`src/rtl/pipe_stall_ctrl.sv`:
```
// -----------------------------------------------------------------------------
// pipe_stall_ctrl
//
// Central stall/flush sequencer for the 5-stage pipeline. It turns I-/D-memory
// handshakes, load-use hazards and MEM-stage branch redirects into load and
// flush enables for the PC and the IF_ID, ID_EX, EX_MEM and MEM_WB pipe
// registers. If a redirect arrives while a wrong-path fetch is still in
// flight, the target is parked in pc_target. The FSM waits in KILL for that
// fetch to return, throws the returned instruction away, and then applies the
// target in a one-cycle REDIR state.
//
// Handshake semantics: a memory access is outstanding ("busy") while its
// request is high and its one-cycle response pulse is low. The cycle in which
// the response pulse is high counts as complete, so the stage may advance in
// that same cycle.
//
// Ports:
//   clk              rising-edge clock
//   reset            asynchronous, active-low reset (0 = reset)
//   imem_read        IF fetch request active
//   imem_resp        I-memory response pulse
//   dmem_read        MEM-stage load request
//   dmem_write       MEM-stage store request
//   dmem_resp        D-memory response pulse
//   load_use_hazard  ID instruction depends on a load in EX
//   MEM_pc_mux_sel   taken branch/jump resolved in MEM
//   MEM_jmp_pc       redirect target from MEM
//   load_pc          PC register enable
//   pc_sel           1 = PC takes pc_target, 0 = sequential PC
//   pc_target        redirect target
//   load_*           pipe register enables
//   flush_*          load a bubble (only meaningful with the matching load_*)
//   kill_pending     high while in KILL
//   stall_cycles     saturating count of cycles with load_pc = 0
//   redirect_count   saturating count of accepted redirects
//   state_dbg        current FSM state, for observation only
// -----------------------------------------------------------------------------
module pipe_stall_ctrl #(
  parameter int CNT_W = 16
) (
  input  logic              clk,
  input  logic              reset,
  input  logic              imem_read,
  input  logic              imem_resp,
  input  logic              dmem_read,
  input  logic              dmem_write,
  input  logic              dmem_resp,
  input  logic              load_use_hazard,
  input  logic              MEM_pc_mux_sel,
  input  logic [31:0]       MEM_jmp_pc,
  output logic              load_pc,
  output logic              pc_sel,
  output logic [31:0]       pc_target,
  output logic              load_IF_ID,
  output logic              load_ID_EX,
  output logic              load_EX_MEM,
  output logic              load_MEM_WB,
  output logic              flush_IF_ID,
  output logic              flush_ID_EX,
  output logic              flush_EX_MEM,
  output logic              kill_pending,
  output logic [CNT_W-1:0]  stall_cycles,
  output logic [CNT_W-1:0]  redirect_count,
  output logic [1:0]        state_dbg
);

  typedef enum logic [1:0] {
    ST_RUN   = 2'd0,
    ST_KILL  = 2'd1,
    ST_REDIR = 2'd2
  } state_t;

  localparam logic [CNT_W-1:0] CNT_MAX = '1;
  localparam logic [CNT_W-1:0] CNT_ONE = CNT_W'(1);

  state_t      state, next_state;
  logic [31:0] target_q;
  logic        d_busy, i_busy;
  logic        latch_target;   // capture MEM_jmp_pc into target_q
  logic        fwd_target;     // present MEM_jmp_pc on pc_target this cycle
  logic        redirect_acc;   // a redirect was accepted this cycle

  assign d_busy = (dmem_read | dmem_write) & ~dmem_resp;
  assign i_busy = imem_read & ~imem_resp;

  // A redirect taken with the fetch side idle is applied in the same cycle,
  // so the target bypasses the register.
  assign pc_target = fwd_target ? MEM_jmp_pc : target_q;
  assign state_dbg = state;

  // ---------------------------------------------------------------------------
  // State, target and counter registers
  // ---------------------------------------------------------------------------
  always_ff @(posedge clk or negedge reset) begin
    if (!reset) begin
      state          <= ST_RUN;
      target_q       <= 32'h0;
      stall_cycles   <= '0;
      redirect_count <= '0;
    end else begin
      state <= next_state;
      if (latch_target) begin
        target_q <= MEM_jmp_pc;
      end
      if (!load_pc && (stall_cycles != CNT_MAX)) begin
        stall_cycles <= stall_cycles + CNT_ONE;
      end
      if (redirect_acc && (redirect_count != CNT_MAX)) begin
        redirect_count <= redirect_count + CNT_ONE;
      end
    end
  end

  // ---------------------------------------------------------------------------
  // Next state and enables
  // ---------------------------------------------------------------------------
  always_comb begin
    next_state   = state;
    load_pc      = 1'b0;
    pc_sel       = 1'b0;
    load_IF_ID   = 1'b0;
    load_ID_EX   = 1'b0;
    load_EX_MEM  = 1'b0;
    load_MEM_WB  = 1'b0;
    flush_IF_ID  = 1'b0;
    flush_ID_EX  = 1'b0;
    flush_EX_MEM = 1'b0;
    kill_pending = 1'b0;
    latch_target = 1'b0;
    fwd_target   = 1'b0;
    redirect_acc = 1'b0;

    if (!reset) begin
      // Hold every enable low while reset is asserted. The registers are
      // already cleared, so the next state stays RUN.
      next_state = ST_RUN;
    end else begin
      unique case (state)
        ST_RUN: begin
          if (d_busy) begin
            // Full freeze. A redirect resolved in MEM is held because MEM
            // itself does not advance, and it is accepted once the access
            // completes.
          end else if (MEM_pc_mux_sel) begin
            load_IF_ID   = 1'b1;
            load_ID_EX   = 1'b1;
            load_EX_MEM  = 1'b1;
            load_MEM_WB  = 1'b1;
            flush_IF_ID  = 1'b1;
            flush_ID_EX  = 1'b1;
            flush_EX_MEM = 1'b1;
            redirect_acc = 1'b1;
            if (!i_busy) begin
              load_pc    = 1'b1;
              pc_sel     = 1'b1;
              fwd_target = 1'b1;
            end else begin
              // A wrong-path fetch is still outstanding. Park the target
              // until that fetch drains.
              latch_target = 1'b1;
              next_state   = ST_KILL;
            end
          end else if (i_busy || load_use_hazard) begin
            // Hold PC and IF_ID and insert a bubble into ID_EX. Older
            // instructions keep moving.
            load_ID_EX  = 1'b1;
            flush_ID_EX = 1'b1;
            load_EX_MEM = 1'b1;
            load_MEM_WB = 1'b1;
          end else begin
            load_pc     = 1'b1;
            load_IF_ID  = 1'b1;
            load_ID_EX  = 1'b1;
            load_EX_MEM = 1'b1;
            load_MEM_WB = 1'b1;
          end
        end

        ST_KILL: begin
          kill_pending = 1'b1;
          if (!d_busy) begin
            load_ID_EX  = 1'b1;
            flush_ID_EX = 1'b1;
            load_EX_MEM = 1'b1;
            load_MEM_WB = 1'b1;
          end
          // Younger instructions were flushed, so this should not happen. If
          // it does, the newer target wins.
          if (MEM_pc_mux_sel) begin
            latch_target = 1'b1;
          end
          // IF_ID stays closed, which discards the returning wrong-path word.
          if (imem_resp) begin
            next_state = ST_REDIR;
          end
        end

        ST_REDIR: begin
          load_pc = 1'b1;
          pc_sel  = 1'b1;
          if (!d_busy) begin
            load_ID_EX  = 1'b1;
            load_EX_MEM = 1'b1;
            load_MEM_WB = 1'b1;
          end
          next_state = ST_RUN;
        end

        default: begin
          next_state = ST_RUN;
        end
      endcase
    end
  end

endmodule
```
`config.mk`:
```
export PLATFORM = asap7
export DESIGN_NAME = pipe_stall_ctrl
export DESIGN_NICKNAME = d
export VERILOG_FILES = /design/src/rtl/pipe_stall_ctrl.sv
export SDC_FILE = /design/constraint.sdc
export NUM_CORES = 1
export LEC_CHECK = 0
export BUFFER_PORTS_ARGS = -buffer_cell BUFx2_ASAP7_75t_R
export CAP_MARGIN = 10
export CORE_ASPECT_RATIO = 1.2
export CORE_MARGIN = 2
export CORE_UTILIZATION = 40
export CORNER = TC
export DETAILED_ROUTE_END_ITERATION = 6
export SLEW_MARGIN = 20
export SYNTH_ARGS = -nofsm -noshare
export SYNTH_HDL_FRONTEND = slang
export SYNTH_SLANG_ARGS = --single-unit
```
`constraint.sdc`:
```
# times in ps, capacitances in fF
create_clock -name clk -period 360 [get_ports clk]
set_input_delay 18 -clock clk [delete_from_list [all_inputs] [get_ports clk]]
set_output_delay 18 -clock clk [all_outputs]
set_load 5 [all_outputs]
```
==> flow_results.xml <==
<?xml version="1.0" encoding="UTF-8"?>
<metrics>
  <group name="synthesis">
    <metric name="synth-seq-area-share" unit="">0.467</metric>
    <metric name="synth_simple_gate_area_frac" unit="">0.226</metric>
    <metric name="syn_area_per_cell" unit="sq um">0.145</metric>
    <metric name="synth.cell_area" unit="sq um">53.6</metric>
    <metric name="synth.area.top_cells" unit="">DFFASRHQNx1 47%, OA21x2 7.4%, NOR2x1 6.4%, NAND2x1 5.7%, AO21x1 5.6%</metric>
    <metric name="post_synth_xor_area_fraction" unit="">0.0596</metric>
    <metric name="synthesis.yosys.warnings" unit="">1</metric>
    <metric name="synth_top_cell_by_area" unit="">DFFASRHQNx1</metric>
    <metric name="async_flop_share" unit="">1.00</metric>
    <metric name="main_combinational_cell_family_by_area_after_synthesis" unit="">simple AND/OR/NAND/NOR gates</metric>
    <metric name="yosysTopAreaCellShare" unit="">0.467</metric>
    <metric name="synth.ff_latch_count" unit="">66</metric>
    <metric name="synthAdderAreaFrac" unit="">0</metric>
    <metric name="ys_types" unit="">30</metric>
    <metric name="ys_dominant_reg_cell" unit="">DFFASRHQNx1</metric>
    <metric name="synthesized_netlist_cell_count" unit="">369</metric>
    <metric name="synth_compound_gate_area_share" unit="">0.166</metric>
  </group>
  <group name="clocking">
    <metric name="h-tree-depth" unit="">3</metric>
    <metric name="cts_tree" unit="">built</metric>
    <metric name="numClockSinks" unit="">66</metric>
    <metric name="clock_latency_on_the_worst_skew_pair" unit="ps">61</metric>
    <metric name="cts_inserted_buffers" unit="">9</metric>
    <metric name="clk_transition_reported_paths" unit="ps">19</metric>
    <metric name="cts_max_path_buffers" unit="">2</metric>
    <metric name="root_buffer" unit="">BUFx4</metric>
  </group>
  <group name="power_and_ir_drop">
    <metric name="sequentialPowerShare" unit="">0.373</metric>
    <metric name="cellLeakagePower" unit="nW">53.7</metric>
    <metric name="swShare" unit="">0.390</metric>
    <metric name="power_switching" unit="uW">360</metric>
    <metric name="cell_internal_pwr" unit="uW">561</metric>
    <metric name="vdd_ir_drop_max" unit="V">0.00428</metric>
    <metric name="combinationalPowerShare" unit="">0.452</metric>
    <metric name="clock_network_power_share" unit="">0.175</metric>
    <metric name="power-per-cell-area" unit="mW/mm^2">12600</metric>
  </group>
  <group name="sta">
    <metric name="max_freq" unit="GHz">3.02</metric>
    <metric name="worst-slew-pin-transition" unit="ps">188</metric>
    <metric name="layout_worst_path_cycle_share" unit="">0.918</metric>
    <metric name="final-max-slew-violation-count" unit="">0</metric>
    <metric name="finClkSkew" unit="ps">4.63</metric>
    <metric name="count_of_endpoints_failing_hold_in_the_final_timing_report" unit="">0</metric>
    <metric name="whs" unit="ps">6.33</metric>
    <metric name="period_needed" unit="ps">331</metric>
    <metric name="unrepaired_setup_endpoints_after_global_routing" unit="">no</metric>
    <metric name="setup-violations-final" unit="">0</metric>
    <metric name="setup_tns" unit="ps">0</metric>
    <metric name="timing.max_slew.rel_slack" unit="">0.413</metric>
  </group>
  <group name="worst_setup_path">
    <metric name="critPathCaptureType" unit="">output port</metric>
    <metric name="critical-path-max-stage-delay" unit="ps">62</metric>
    <metric name="timing.reg2reg.worst_path_depth" unit="">7</metric>
    <metric name="destination_of_the_worst_register_to_register_timing_path" unit="">target_q[6]</metric>
    <metric name="worst-endpoint-arrival" unit="ps">313</metric>
    <metric name="path_buf_inv" unit="">2</metric>
    <metric name="timing.reg2reg.setup_slack" unit="ps">41</metric>
    <metric name="timing.critical_path.fanout_max" unit="">14</metric>
    <metric name="cp_data_required_time" unit="ps">342</metric>
    <metric name="cp-start-kind" unit="">flip-flop</metric>
    <metric name="critPathKind" unit="">reg -&gt; out</metric>
    <metric name="timing.critical_path.slowest_stage_cell" unit="">DFFASRHQNx1</metric>
    <metric name="path_delay_family" unit="">simple AND/OR/NAND/NOR gates</metric>
    <metric name="worstReg2RegStart" unit="">state_dbg[0]</metric>
    <metric name="path_cells" unit="">AND4x1, OA21x2, AND2x6, BUFx6f, NOR2x1, AO21x1, BUFx2</metric>
  </group>
  <group name="placement">
    <metric name="hpwl" unit="um">924</metric>
    <metric name="port_buffers" unit="">116</metric>
    <metric name="gp_congestion" unit="">0.551</metric>
  </group>
  <group name="floorplan">
    <metric name="ioPinCount" unit="">117</metric>
    <metric name="fp.dieW" unit="um">14.6</metric>
    <metric name="design.core.area" unit="sq um">130</metric>
    <metric name="start_util" unit="">0.412</metric>
    <metric name="die_outline_area" unit="sq um">243</metric>
    <metric name="die_height" unit="um">16.7</metric>
    <metric name="num_rows" unit="">46</metric>
  </group>
  <group name="worst_hold_path">
    <metric name="hold_end" unit="">state_dbg[0]</metric>
    <metric name="min-delay-start" unit="">imem_read</metric>
    <metric name="hold_path_depth" unit="">3</metric>
    <metric name="hold_path.class" unit="">in -&gt; reg</metric>
  </group>
  <group name="global_route">
    <metric name="grt_start_max_net_pins" unit="">65</metric>
    <metric name="grt_util_all_layers" unit="">0.0623</metric>
    <metric name="grt_pass1_vias" unit="">3956</metric>
    <metric name="grt_first_pass_wirelength" unit="um">2000</metric>
    <metric name="globalRoute.totalOverflow" unit="">0</metric>
  </group>
  <group name="detailed_routing">
    <metric name="drt_iter0_markers" unit="">155</metric>
    <metric name="dr_total_vias" unit="">4194</metric>
    <metric name="remaining_drc_errors" unit="">0</metric>
    <metric name="post_drt_via_cell_ratio" unit="">5.87</metric>
    <metric name="routed_wl" unit="um">1250</metric>
    <metric name="count_of_nets_left_with_antenna_violations_after_detail_routing" unit="">0</metric>
    <metric name="wl_per_cell" unit="um">1.76</metric>
    <metric name="detailedRoute.firstPassIterationCount" unit="">2</metric>
  </group>
  <group name="final_layout">
    <metric name="design.final.nets" unit="">658</metric>
    <metric name="syn2layout_area_growth" unit="%">36.4</metric>
    <metric name="antenna_cells" unit="">0</metric>
    <metric name="seq_area" unit="sq um">25.0</metric>
    <metric name="multi_input_comb_area" unit="sq um">24.4</metric>
    <metric name="drive_gt1_frac" unit="">0.445</metric>
    <metric name="fillers" unit="">750</metric>
  </group>
  <group name="run_status">
    <metric name="outcome" unit="">finished clean</metric>
  </group>
  <group name="job">
    <metric name="max_cap_viol_count" unit="">0</metric>
  </group>
</metrics>
-- cell type report --
class / instances / share of cell area
Sequential cell: 66 / 0.343
Multi-Input combinational cell: 240 / 0.334
Timing Repair Buffer: 193 / 0.197
Tie cell: 66 / 0.0395
Tap cell: 92 / 0.0367
Inverter: 41 / 0.0246
Clock buffer: 15 / 0.0242
Clock inverter: 1 / 0.000998
-- timing repair --
| action | 4_1_cts | 5_1_grt |
|---|---|---|
| resized for setup | 1 | 0 |
| gates cloned | 0 | 1 |
| hold buffers | 69 | 0 |
| setup endpoints to repair | 22 | 22 |
| setup buffers | 2 | 1 |
| hold endpoints to repair | 39 | 0 |
-- cells by family (layout without fill, tap and decap cells) --
kind of cell | after synthesis | after routing
flip-flops | 66 | 66
AND/OR/NAND/NOR | 131 | 132
AO/OA/AOI/OAI | 89 | 89
buffers and inverters | 63 | 250
XOR/XNOR | 19 | 19
other | 1 | 66
-- layer usage --
| metal | wire length, um | global-route usage |
|---|---|---|
| M7 | 0 | 0 |
| M6 | 0 | 0 |
| M5 | 57 | 0.0212 |
| M4 | 125 | 0.0323 |
| M3 | 585 | 0.117 |
| M2 | 485 | 0.135 |
-- registers in the layout, indices dropped and copies added (netlist names) --
signal and count:
redirect_count 16, state_dbg 2, stall_cycles 16, target_q 32
-- how the worst max path moves through the flow --
| stage | slack [ps] | end | start | cells past startpoint |
|---|---|---|---|---|
| after floorplan | 73 | target_q[10] | state_dbg[0] | 8 |
| after global placement | 53 | stall_cycles[3] | stall_cycles[12] | 5 |
| after detailed placement | 49 | pc_target[28] | state_dbg[0] | 7 |
| after CTS | 5 | pc_target[24] | state_dbg[0] | 7 |
| after global routing | 16 | pc_target[9] | state_dbg[0] | 7 |
| final | 29 | pc_target[6] | state_dbg[0] | 7 |
-- worst min-delay path, stage by stage --
cell	delay, ps
BUFx2	18
AND3x1	19
AO32x1	26
-- per-stage QoR --
stage          std cells  power [mW]  setup slack (ps)  instance area [sq um]   util
2_1_floorplan        434       0.653              73.0                   56.4      -
3_3_place_gp         625       0.755              53.2                   65.7  0.505
3_5_place_dp         625       0.757              49.0                   65.7  0.505
4_1_cts              712       0.931              4.90                   72.8  0.560
5_1_grt              714       0.959              15.6                   73.0  0.561
6_report             714       0.921              29.4                   73.0  0.561
-- cells in the final DEF (no fill, tap or decap), types with 2 or more instances in the layout --
master and n:
NOR3x1 2, OR3x1 13, OR5x1 2, AO21x1 34
XNOR2x1 10, DFFASRHQNx1 66, XNOR2x2 9, TIEHIx1 66
NAND2x1 35, BUFx2 187, OA211x2 4, AOI21x1 4
OR2x2 4, BUFx6f 4, OAI21x1 5, OA21x2 39
BUFx4 9, AND2x2 7, BUFx3 4, AND3x1 7
INVx1 41, OR4x1 17, NOR2x1 39, BUFx8 4
-- synthesized netlist by cell type (2+ instances only) --
cell,n
OA21x2,39
NAND2x1,35
BUFx6f,11
OR2x2,4
AOI21x1,4
OAI21x1,5
AND2x2,7
OA211x2,4
NOR3x1,2
AND3x1,7
DFFASRHQNx1,66
OR5x1,2
XNOR2x2,9
AO21x1,34
OR4x1,17
XNOR2x1,10
INVx1,41
NOR2x1,39
OR3x1,13
BUFx2,6
BUFx3,5
-- power groups by stage --
stage / clock, mW / sequential (mW) / combinational [mW]
finish: 0.161 / 0.344 / 0.416
global route: 0.172 / 0.349 / 0.437
CTS: 0.165 / 0.345 / 0.421
detailed placement: 0 / 0.350 / 0.407
global placement: 0 / 0.350 / 0.405
floorplan: 0 / 0.343 / 0.311
Power figures use the tool's default switching activity.
